$ cat src/rtl/endscreen_sequencer.sv
// End-of-game overlay sequencer: latches the outcome, freezes gameplay, and drives
// centred, pixel-scaled ROM addresses plus a restart pulse once the hold time has elapsed.
module endscreen_sequencer #(
  parameter int WIDTH       = 96,
  parameter int HEIGHT      = 72,
  parameter int SCALE_SH    = 2,
  parameter int H_ACTIVE    = 640,
  parameter int V_ACTIVE    = 480,
  parameter int HOLD_FRAMES = 180
) (
  input  logic        clk,
  input  logic        reset,
  input  logic [9:0]  x,
  input  logic [8:0]  y,
  input  logic        gamewin,
  input  logic        gamelose,
  input  logic        start_btn,
  output logic [12:0] rom_addr,
  output logic        overlay_en,
  output logic [1:0]  screen_sel,
  output logic        game_freeze,
  output logic        game_restart,
  output logic [1:0]  state
);

  localparam int X0 = (H_ACTIVE - (WIDTH  << SCALE_SH)) / 2;
  localparam int Y0 = (V_ACTIVE - (HEIGHT << SCALE_SH)) / 2;
  localparam int X1 = X0 + (WIDTH  << SCALE_SH);
  localparam int Y1 = Y0 + (HEIGHT << SCALE_SH);
  localparam int CW = $clog2(HOLD_FRAMES + 1);

  localparam logic [9:0]    X0L   = 10'(X0);
  localparam logic [9:0]    X1L   = 10'(X1);
  localparam logic [8:0]    Y0L   = 9'(Y0);
  localparam logic [8:0]    Y1L   = 9'(Y1);
  localparam logic [CW-1:0] HOLDL = CW'(HOLD_FRAMES);

  typedef enum logic [1:0] {
    PLAY    = 2'd0,
    WIN     = 2'd1,
    LOSE    = 2'd2,
    RESTART = 2'd3
  } state_t;

  state_t        cur, nxt;
  logic [CW-1:0] frames, frames_next;
  logic          tick;
  logic          showing;
  logic          in_win;
  logic [9:0]    dx;
  logic [8:0]    dy;
  logic [6:0]    col;
  logic [6:0]    row;
  logic [12:0]   addr;
  logic          en1;
  logic [1:0]    sel1;
  logic [1:0]    sel_now;

  assign tick    = (x == 10'd0) && (y == 9'd0);
  assign showing = (cur == WIN) || (cur == LOSE);
  assign in_win  = (x >= X0L) && (x < X1L) && (y >= Y0L) && (y < Y1L);
  assign dx      = x - X0L;
  assign dy      = y - Y0L;
  assign col     = 7'(dx >> SCALE_SH);
  assign row     = 7'(dy >> SCALE_SH);
  assign addr    = 13'(row) * 13'(WIDTH) + 13'(col);
  assign sel_now = (cur == WIN) ? 2'd1 : ((cur == LOSE) ? 2'd2 : 2'd0);
  assign state   = cur;

  // Outcome is latched on leaving PLAY; the hold counter only runs while a screen is shown.
  always_comb begin
    nxt         = cur;
    frames_next = frames;
    case (cur)
      PLAY: begin
        frames_next = '0;
        if (gamewin)       nxt = WIN;
        else if (gamelose) nxt = LOSE;
      end
      WIN, LOSE: begin
        if ((frames == HOLDL) && start_btn) nxt = RESTART;
        if (tick && (frames < HOLDL))       frames_next = frames + CW'(1);
      end
      RESTART: begin
        frames_next = '0;
        nxt         = PLAY;
      end
      default: nxt = PLAY;
    endcase
  end

  // Address stage then a second stage so overlay_en/screen_sel line up with ROM q.
  always_ff @(posedge clk or negedge reset) begin
    if (!reset) begin
      cur          <= PLAY;
      frames       <= '0;
      game_freeze  <= 1'b0;
      game_restart <= 1'b0;
      rom_addr     <= '0;
      en1          <= 1'b0;
      sel1         <= '0;
      overlay_en   <= 1'b0;
      screen_sel   <= '0;
    end else begin
      cur          <= nxt;
      frames       <= frames_next;
      game_freeze  <= (nxt != PLAY);
      game_restart <= (nxt == RESTART);
      rom_addr     <= (showing && in_win) ? addr : 13'd0;
      en1          <= showing && in_win;
      sel1         <= sel_now;
      overlay_en   <= en1 && (nxt != RESTART);
      screen_sel   <= sel1;
    end
  end

endmodule
$ cat config.mk
export PLATFORM = ihp-sg13g2
export DESIGN_NAME = endscreen_sequencer
export DESIGN_NICKNAME = d
export VERILOG_FILES = /design/src/rtl/endscreen_sequencer.sv
export SDC_FILE = /design/constraint.sdc
export NUM_CORES = 1
export LEC_CHECK = 0
export ABC_AREA = 1
export BUFFER_PORTS_ARGS = -buffer_cell sg13g2_buf_2
export CAP_MARGIN = 40
export CORE_UTILIZATION = 40
export CTS_BUF_LIST = sg13g2_buf_16
export DETAILED_ROUTE_END_ITERATION = 16
export SKIP_LAST_GASP = 1
export SLEW_MARGIN = 20
export SYNTH_ARGS = -nofsm -noshare
export SYNTH_HDL_FRONTEND = slang
export SYNTH_SLANG_ARGS = --single-unit
$ cat constraint.sdc
create_clock -name clk -period 1.09 [get_ports clk]
set_input_delay 0.0545 -clock clk [delete_from_list [all_inputs] [get_ports clk]]
set_output_delay 0.0545 -clock clk [all_outputs]
set_load 0.02 [all_outputs]
; Yosys cells after proc, flatten, opt, wreduce, memory -nomap -nowiden
; Index checks and enable logic that the tools add are counted.
[word_totals]
inputBits = 24
elab_cells = 50
mem_bits_rw = 0
latchBits = 0
ff_bits = 31
output_inout_bits = 20
mem_count = 0
mem_bits_ro = 0
[op_classes]
mul = 1
bitwise_logic = 0
eq_ne = 7
shifts = 0
div_mod_pow = 0
muxes = 9
n_addsub = 4
reduce_logical = 15
n_lt_le_gt_ge = 5
[ops]
columns = cell, count
row1 = 8-bit one-hot mux with 2 select lines, 1
row2 = 13-bit by 7-bit adder with 13-bit output, 1
row3 = 13-bit 2-to-1 mux, 1
row4 = 10-bit by 8-bit >= comparator with 1-bit output (second input constant), 1
row5 = 10-bit logical NOT, 1
row6 = 10-bit less-than comparator (second input constant), 1
row7 = 2-bit 2-to-1 mux, 5
row8 = 9-bit by 7-bit >= comparator with 1-bit output (second input constant), 1
row9 = 9-bit logical NOT, 1
row10 = 9-bit less-than comparator (second input constant), 1
row11 = 9-bit by 7-bit subtractor with 9-bit output (second input constant), 1
row12 = 9-bit by 8-bit subtractor with 9-bit output (second input constant), 1
row13 = 8-bit by 1-bit adder with 8-bit output (second input constant), 1
row14 = 8-bit equality test (second input constant), 1
row15 = 1-bit logical AND, 8
row16 = 8-bit less-than comparator (second input constant), 1
row17 = 7-bit by 2-bit multiplier with 8-bit output (second input constant), 1
row18 = 8-bit 2-to-1 mux, 1
row19 = 2-bit equality test (second input constant), 3
row20 = 2-bit one-hot mux with 3 select lines, 1
row21 = 2-bit != test (second input constant), 2
row22 = 2-bit OR reduction, 2
row23 = 2-bit by 1-bit equality test with 1-bit output (second input constant), 1
row24 = 2-bit logical NOT, 1
row25 = 2 further kinds, 2

; Logic depth before layout (Yosys ltp)
; Gate-level depths: netlist (run 1).
[depth]
word_depth = 6
mapped_depth = 12
ltp_nobuf = 12

; Least setup slack after synthesis (run 1)
; OpenSTA, ideal clock, no wires.
[synth_timing]
path_type = reg-to-reg
startpoint = reg cur[1], in the netlist state[1]
endpoint = reg rom_addr[9]
setup_ns = 0.129
setup_slack_ns = 0.119
path_buffers = 0
t_required_ns = 0.961
period_less_slack_ns = 0.971
arrival_time_ns = 0.842
stages_incl_launch_ff = 9
cell_sequence = dfrbpq_1 -> inv_1 -> nor2_2 -> nor2_2 -> inv_2 -> nand2_2 -> nor2_2 -> inv_2 -> nor3_1
[synth_between]
elab_chain_len = 4
word_cells_on_any_way = 5
classes_between = eq/ne: 2 / mux: 1 / reduce/logical: 2
[synth_lines]
columns = element, line_no
row1 = from (decl), 45  ; state_t cur, nxt;
row2 = from (signal assigned), 105  ; cur <= nxt;
row3 = 2-bit by 1-bit equality test with 1-bit output / 2-bit equality test (equally long branches), 60  ; assign showing = (cur == WIN) || (cur == LOSE);
row4 = 1-bit logical OR *, 60
row5 = 1-bit logical AND *, 109  ; rom_addr <= (showing && in_win) ? addr : 13'd0;
row6 = 13-bit 2-to-1 mux *, 109
row7 = to (signal assigned), 109
row8 = to (decl), 18  ; output logic [12:0] rom_addr,
; Mark *: on every way between the ends. The rest lies on a longest branch, timed or not.
; A chain may end at the register's enable or synchronous reset.

; Final worst setup path (run 1)
[layout_timing]
startpoint = reg frames[1]
endpoint = reg frames[7]
[layout_between]
elab_chain_len = 3
word_cells_on_any_way = 6
classes_between = add/sub: 1 / order compare: 1 / eq/ne: 1 / mux: 2 / reduce/logical: 1
[layout_lines]
columns = element, line_no
row1 = from (decl), 46  ; logic [CW-1:0] frames, frames_next;
row2 = from (signal assigned), 106  ; frames <= frames_next;
row3 = 8-bit by 1-bit adder with 8-bit output / 8-bit less-than comparator (equally long branches), 82  ; if (tick && (frames < HOLDL)) frames_next = frames + CW'(1);
row4 = 8-bit 2-to-1 mux / 1-bit logical AND (equally long branches), 82
row5 = 8-bit one-hot mux with 2 select lines / 2-bit != test (equally long branches), n/a
; Parallel ways exist; a longest one is shown, timed or not. The select of a mux whose other input is x is not followed.

==> results of run 1 <==
-- what timing repair did --
item | in CTS | in global routing
endpoints found under the setup margin | 0 | 13
hold buffers | 0 | 0
setup buffers | 0 | 5
gates resized for setup | 0 | 10
-- sequential cells by signal, indices dropped and copies added, names as in the netlist --
register and count:
game_freeze 1, frames 8, sel1 2, game_restart 1, screen_sel 2, state 2, overlay_en 1, rom_addr 13
en1 1
-- power groups by stage --
stage	combinational (µW)	clock, µW	sequential, µW
floorplan	126	0	1580
global placement	246	0	1560
detailed placement	248	0	1560
CTS	249	1620	1550
global route	278	1670	1550
finish	248	1590	1550
-- worst max-delay path by stage --
stage | startpoint | end | slack (ps) | cells after the start
CTS | frames[6] | frames[5] | 70 | 9
finish | frames[1] | frames[7] | 40 | 6
floorplan | state[1] | rom_addr[9] | 120 | 8
global route | frames[1] | frames[7] | -4 | 6
detailed placement | y[3] | rom_addr[12] | 20 | 10
global placement | y[3] | rom_addr[12] | 20 | 10
-- worst max-delay path: stages, from the launching register on --
cell      delay [ps]
dfrbpq_1         210
and3_2           180
nand2_1          110
nor2b_2           90
buf_1            120
nand4_1          140
a21oi_1           80
-- cells by family after synthesis --
kind of cell    after synthesis  synth area share [%]
simple gates                 93                  28.6
flops                        31                  52.2
buf+inv                      28                  5.49
compound gates               23                  7.79
xor+xnor                     12                  5.99
-- placed cells by master, fill, tap and decap left out, types with 2 or more instances in the layout --
cell and instances:
buf_1 19, nand2_2 8, dfrbpq_2 2, xnor2_1 8, buf_2 44, nand3_1 6, nor4_1 3, nor2b_1 8
nor3_1 6, xor2_1 4, nor2b_2 5, dfrbpq_1 29, inv_1 24, a21oi_1 12, and2_1 2, inv_2 4
o21ai_1 5, nand2_1 23, buf_16 9, nand2b_1 3, a21oi_2 5, nor2_1 15, nor2_2 9, nand4_1 3
-- metrics by stage --
| step | total power, µW | area [µm²] |
|---|---|---|
| 6_report | 3390 | 3890 |
| 4_1_cts | 3420 | 3820 |
| 3_3_place_gp | 1800 | 3410 |
| 3_5_place_dp | 1810 | 3410 |
| 5_1_grt | 3490 | 3890 |
| 2_1_floorplan | 1700 | 2910 |
-- final cells by class --
class | instances | area share (%)
flip-flops and latches | 31 | 39.1
multi-input cells | 128 | 32.2
repair buffers | 63 | 13.8
clock buffers | 9 | 10.5
inverters | 28 | 4.24
clock inverters | 1 | 0.140
-- per-layer routing --
layer   GRT usage [%]  up-vias  share of wire [%]
Metal5              0        -                  0
Metal4              0        0               0.47
Metal3           7.82        4                 43
Metal2           13.1      581                 56
Metal1              -      765                  -
==> summary.txt, run 1 <==
Total Routing Usage GR: 5.07%
HP Class: input pin to flop
Syn_nets: 211
Largest cells by area after synthesis: dfrbpq_1, nand2_1, inv_1
Min Hold Slack: 46.5 ps
Sw power: 539 µW
Critical path data arrival time: 1080 ps
FF/Latch Area: 1520 µm²
Top post-synthesis cells by count: dfrbpq_1, inv_1, nand2_1
Max FO, Critical Path: 4
Critical Path RT: 1120 ps
Die area: 14,500 µm²
Setup Skew: 6.07 ps
Num CTS Buffers: 9
Most frequent cell after synthesis: dfrbpq_1
Switching part of the total: 15.9%
Sequential cell area fraction in the yosys report: 52.2%
Share of the synthesized area in the top cell type: 52.2%
CTS max path bufs: 2
PwrDens: 871 nW/µm²
Io pins: 44
Final period util: 96.7%
Htree depth: 3
Final setup violation count: 0
Congestion Overflow GR: 0
CP Capture Type: flop
Flop-to-flop setup slack: 40 ps
Worst reg2reg path depth: 6
Post-route setup TNS: 0 ps
Crit start category: flop
Initial Utilization: 41.2%
Pins over their fanout limit: 0
Hold Fails Final Rpt: 0
Mapped Cells: 187
DP Cell Count: 245
FF-to-FF End: frames[7]
DR WL Metal3: 2140 µm
Crit path kind: flop to flop
Unrepaired setup endpoints after global routing: yes
Routed length on Metal2: 2750 µm
Fmax achieved: 949 MHz
Yosys cell types: 23
Worst slew pin tran: 237 ps
Syn-to-layout area delta: 33.7%
Nets: 285
Hold Path Depth: 3
Post-synth top flop: dfrbpq_1
Rows: 22
DP HPWL: 3970 µm
Layout Cells excl Fill: 260
Well tap count: 0
Multi-input gate area: 1250 µm²
Syn_area_per_cell: 15.6 µm²
Initial DRC count: 36
Worst-Skew Late Latency: 160 ps
Number of antenna-violating nets in the routed design: 0
Sink Count: 31
Share of cells above drive strength 1: 33.8%
Initial antenna violation count: 0
Clock power frac: 47.0%
Chip width: 120 µm
Max cap viols: 0
Final core occ: 55.1%
First-pass GRT wire length: 8060 µm
Drt total wl: 4920 µm
Leakage: 0.227 µW
Worst vdd ir: 0.00399 V
Setup ws final: 35.8 ps
Root Buffer: buf_16
Vias in the first global route: 1,412
Final Max Tran Viols: 0
Via count: 1,350
Worst slew margin: 90.6%
TritonCTS clock tree: built
Combinational power share: 7.3%
Clock-pin slew on the worst setup and hold paths: 20 ps
Residual DRC: 0
Largest net degree at the start of global routing: 9
Port bufs: 43
P_int: 2850 µW
Hold Path Origin: x[5]
Hold endpoint: rom_addr[3]
Routed length on Metal4: 23 µm
Core box area: 7070 µm²
YS warnings: 1
Sequential cell fraction of total power: 45.7%
Fill cells: 388
Run status: finished, final reports clean
N_diodes: 0
Seq cells post-synth: 31
Area leader, netlist: dfrbpq_1
Die height: 120 µm
Drt first pass iters: 4
RePlAce Congestion: 0.482
RR Startpoint: frames[1]
Post-DR vias/cell: 5.19
Wire per inst: 18.9 µm
Setup WS pre-CTS: 24.4 ps
Post-Syn Area: 2910 µm²
Min cycle time layout: 1050 ps
No activity file was read; power rests on OpenSTA's default activity.
==> run 2: changes to the inputs <==
--- a/config.mk
+++ b/config.mk
@@ -8,7 +8,7 @@
 export ABC_AREA = 1
 export BUFFER_PORTS_ARGS = -buffer_cell sg13g2_buf_2
 export CAP_MARGIN = 40
-export CORE_UTILIZATION = 40
+export CORE_UTILIZATION = 39
 export CTS_BUF_LIST = sg13g2_buf_16
 export DETAILED_ROUTE_END_ITERATION = 16
 export SKIP_LAST_GASP = 1
==> summary.txt, run 2 (synthesis results as in run 1) <==
Min cycle time layout: 1000 ps
Setup Skew: 5.64 ps
Drt first pass iters: 4
Crit path kind: flop to flop
Critical Path RT: 1120 ps
Total Routing Usage GR: 5.07%
Leakage: 0.234 µW
Fmax achieved: 996 MHz
Nets: 281
Clock power frac: 47.0%
Final Max Tran Viols: 0
Critical path data arrival time: 1030 ps
Syn-to-layout area delta: 32.4%
Worst-Skew Late Latency: 160 ps
Hold Fails Final Rpt: 0
HP Class: input pin to flop
First-pass GRT wire length: 8020 µm
Initial antenna violation count: 0
Rows: 22
Drt total wl: 5040 µm
P_int: 2850 µW
Congestion Overflow GR: 0
Sequential cell fraction of total power: 45.7%
Initial DRC count: 62
Combinational power share: 7.3%
RePlAce Congestion: 0.505
Chip width: 121 µm
DP HPWL: 4020 µm
Max reg flops: 13
Switching part of the total: 15.9%
Most common library cell in the layout ignoring fill and taps: buf_2
Worst slew pin tran: 203 ps
Largest registers: rom_addr x13, frames x8
Crit start category: flop
Multi-input gate area: 1250 µm²
Final setup violation count: 0
Initial Utilization: 40.7%
Largest reg by FF count: rom_addr
Root Buffer: buf_16
N_diodes: 0
Final period util: 92.1%
FF/Latch Area: 1520 µm²
Largest net degree at the start of global routing: 9
Port bufs: 43
Die area: 14,700 µm²
Core box area: 7150 µm²
Fill cells: 404
CTS max path bufs: 2
Clock-pin slew on the worst setup and hold paths: 20 ps
TritonCTS clock tree: built
Post-route setup TNS: 0 ps
Worst slew margin: 91.9%
Residual DRC: 0
Wire per inst: 19.7 µm
Max FO, Critical Path: 4
Well tap count: 0
Die height: 121 µm
Post-DR vias/cell: 5.18
Num CTS Buffers: 9
Via count: 1,326
Max cap viols: 0
Sw power: 539 µW
Pins over their fanout limit: 0
Run status: finished, final reports clean
Io pins: 44
Worst vdd ir: 0.00908 V
CP Capture Type: flop
PwrDens: 880 nW/µm²
Final core occ: 53.9%
Vias in the first global route: 1,393
Share of cells above drive strength 1: 33.6%
Htree depth: 3
Sink Count: 31
Number of antenna-violating nets in the routed design: 0
Most frequent cells in the layout: buf_2, dfrbpq_1, inv_1, nand2_1
Unrepaired setup endpoints after global routing: yes
-- run 2: changes by cell type in the layout (fill, tap and decap cells not counted), sizes merged --
| cell | delta |
|---|---|
| buf | -4 |
-- run 2: area by class of cell --
| class | count | area share (%) |
|---|---|---|
| Timing Repair Buffer | 59 | 13.2 |
| Clock inverter | 1 | 0.141 |
| Multi-Input combinational cell | 128 | 32.4 |
| Sequential cell | 31 | 39.5 |
| Inverter | 28 | 4.19 |
| Clock buffer | 9 | 10.6 |
-- run 2: what timing repair did --
action | in CTS | in global routing
setup buffers | 0 | 0
endpoints found under the hold margin | 0 | 0
endpoints found under the setup margin | 0 | 12
hold buffers | 0 | 0
gates resized for setup | 0 | 6
-- run 2: stage by stage --
step           area [µm²]  instances  power (µW)  setup WS, ps  hold WS, ps
2_1_floorplan        2910        187        1700           119          138
3_3_place_gp         3420        246        1810          29.9          184
3_5_place_dp         3420        246        1810          1.20          184
4_1_cts              3830        256        3420          30.3         38.6
5_1_grt              3850        256        3490         -32.8         45.2
6_report             3850        256        3390          86.3         49.7
-- run 2: worst paths after layout --
| check | startpoint | end | slack, ps | cells past startpoint |
|---|---|---|---|---|
| max reg2reg | frames[0] | frames[6] | 90 | 7 |
| max in group asynchronous | reset | game_restart | 690 | 2 |
| min | x[3] | rom_addr[1] | 50 | 3 |
| min in group asynchronous | reset | frames[2] | 120 | 1 |
| min reg2reg | sel1[1] | screen_sel[1] | 190 | 0 |
| max | frames[0] | frames[6] | 90 | 7 |
-- run 2: layer usage --
layer | track usage (%) | vias to the layer above | wire length (µm)
Metal1 | - | 759 | -
Metal2 | 12.9 | 558 | 2830
Metal4 | 0 | 0 | 38
Metal3 | 7.94 | 9 | 2170
Metal5 | 0 | - | 0
-- run 2: critical path, stage by stage, from the launching register on --
cell and delay [ps]:
dfrbpq_1 200, and3_1 160, nand2_1 90, nor2b_2 90, nand2_1 100, xnor2_1 90, nand3_1 80, o21ai_1 50
-- run 2: power by group through the flow --
stage          clock network, µW  registers [µW]  logic, µW
6_report                    1590            1550        248
2_1_floorplan                  0            1580        126
4_1_cts                     1620            1550        252
3_5_place_dp                   0            1560        249
5_1_grt                     1660            1550        278
3_3_place_gp                   0            1560        248
==> run 3: changes to the inputs <==
--- a/config.mk
+++ b/config.mk
@@ -11,6 +11,7 @@
 export CORE_UTILIZATION = 39
 export CTS_BUF_LIST = sg13g2_buf_16
 export DETAILED_ROUTE_END_ITERATION = 16
+export RECOVER_POWER = 100
 export SKIP_LAST_GASP = 1
 export SLEW_MARGIN = 20
 export SYNTH_ARGS = -nofsm -noshare
==> summary.txt, run 3 (synthesis results as in run 1) <==
Setup WS pre-CTS: 1.20 ps
Crit-path max cell delay: 220 ps
Critical Path RT: 1120 ps
Most frequent cells in the layout: buf_1, dfrbpq_1, nand2_1, buf_2, inv_1
Run status: finished, final reports clean
CP max-delay cell: dfrbpq_1
Crit path kind: flop to flop
Initial Utilization: 40.7%
Post-route setup TNS: 0 ps
Setup ws final: 84.0 ps
HP Class: input pin to flop
Crit start category: flop
Hold Path Depth: 3
TritonCTS clock tree: built
RePlAce Congestion: 0.505
FF-to-FF End: frames[1]
Most common library cell in the layout ignoring fill and taps: buf_1
Via count: 1,321
Chip width: 121 µm
Critical path data arrival time: 1040 ps
Core box area: 7150 µm²
Vias in the first global route: 1,393
Hold Fails Final Rpt: 0
Syn-to-layout area delta: 30.7%
Worst-Skew Late Latency: 160 ps
Post-CTS setup repair buffer count: 0
Largest registers: rom_addr x13, frames x8
Largest net degree at the start of global routing: 9
PwrDens: 888 nW/µm²
RR Startpoint: frames[6]
Share of cells above drive strength 1: 24.2%
Clock power frac: 47.1%
Max FO, Critical Path: 6
DP HPWL: 4020 µm
Wire per inst: 19.5 µm
Sequential cell fraction of total power: 45.8%
Layout Cells excl Fill: 256
Final setup violation count: 0
N_diodes: 0
Worst reg2reg path depth: 9
Final Max Tran Viols: 0
Congestion Overflow GR: 0
Worst slew pin tran: 203 ps
Worst vdd ir: 0.00910 V
Residual DRC: 0
CP Capture Type: flop
Pins over their fanout limit: 0
Final core occ: 53.2%
Die height: 121 µm
Flop-to-flop setup slack: 80 ps
Final period util: 92.3%
Clock-pin slew on the worst setup and hold paths: 20 ps
Leakage: 0.233 µW
Total Routing Usage GR: 5.07%
Number of antenna-violating nets in the routed design: 0
Sw power: 538 µW
Nets: 281
Io pins: 44
Initial antenna violation count: 0
P_int: 2840 µW
Max reg flops: 13
Htree depth: 3
Critical Path, Cell by Cell: inv_2 -> nand4_1 -> a21oi_1 -> nor2b_1 -> nor2b_2 -> inv_2 -> nor2b_2 -> xnor2_1 -> nor2_1
Switching part of the total: 15.9%
Die area: 14,700 µm²
Sink Count: 31
Max cap viols: 0
First-pass GRT wire length: 8020 µm
Combinational power share: 7.1%
CTS max path bufs: 2
Port bufs: 43
Drt total wl: 4990 µm
Rows: 22
Hold Path Origin: x[3]
Drt first pass iters: 4
Unrepaired setup endpoints after global routing: yes
Root Buffer: buf_16
Fmax achieved: 994 MHz
Hold endpoint: rom_addr[1]
Num CTS Buffers: 9
Initial DRC count: 52
Setup Skew: 5.63 ps
Post-DR vias/cell: 5.16
Well tap count: 0
Largest reg by FF count: rom_addr
DP Cell Count: 246
Min cycle time layout: 1010 ps
Worst slew margin: 91.9%
## run 3: layer usage
layer | wire length (µm) | vias up | track usage (%)
Metal1 | - | 759 | -
Metal2 | 2800 | 550 | 12.9
Metal3 | 2130 | 12 | 7.94
Metal4 | 62 | 0 | 0
Metal5 | 0 | - | 0
## run 3: how the worst max path moves through the flow
stage | cells past startpoint | slack [ps] | startpoint | endpoint
CTS | 9 | 30 | frames[6] | frames[5]
global route | 7 | -30 | frames[0] | frames[6]
detailed placement | 9 | 1 | y[6] | frames[1]
global placement | 9 | 30 | y[6] | frames[2]
floorplan | 8 | 120 | state[1] | rom_addr[9]
finish | 9 | 80 | frames[6] | frames[1]
## run 3: metrics by stage
stage / instance area, µm² / power, µW / hold WS, ps
finish: 3800 / 3380 / 49.6
global placement: 3420 / 1810 / 184
CTS: 3830 / 3420 / 38.6
floorplan: 2910 / 1700 / 138
global route: 3800 / 3480 / 45.2
detailed placement: 3420 / 1810 / 184
## run 3: final cells by class
cell class	instances	area, µm²
fillers	417	3340
flip-flops and latches	31	1520
multi-input cells	128	1240
repair buffers	59	474
clock buffers	9	408
inverters	28	161
clock inverters	1	5.44
## run 3: critical path, delay by kind of cell (launching register included)
kind / cells / cell delay [ps]
simple gates: 5 / 400
flops: 1 / 220
buf+inv: 2 / 110
xor+xnor: 1 / 100
compound gates: 1 / 50
## run 3: timing repair
action / CTS / global route
gates resized for setup: 0 / 6
hold buffers: 0 / 0
endpoints found under the setup margin: 0 / 12
hold endpoints to repair: 0 / 0
## run 3: power groups by stage
stage          Combinational [µW]  Sequential (µW)  Clock [µW]
3_3_place_gp                  248             1560           0
3_5_place_dp                  249             1560           0
6_report                      239             1550        1590
4_1_cts                       252             1550        1620
2_1_floorplan                 126             1580           0
5_1_grt                       268             1550        1660
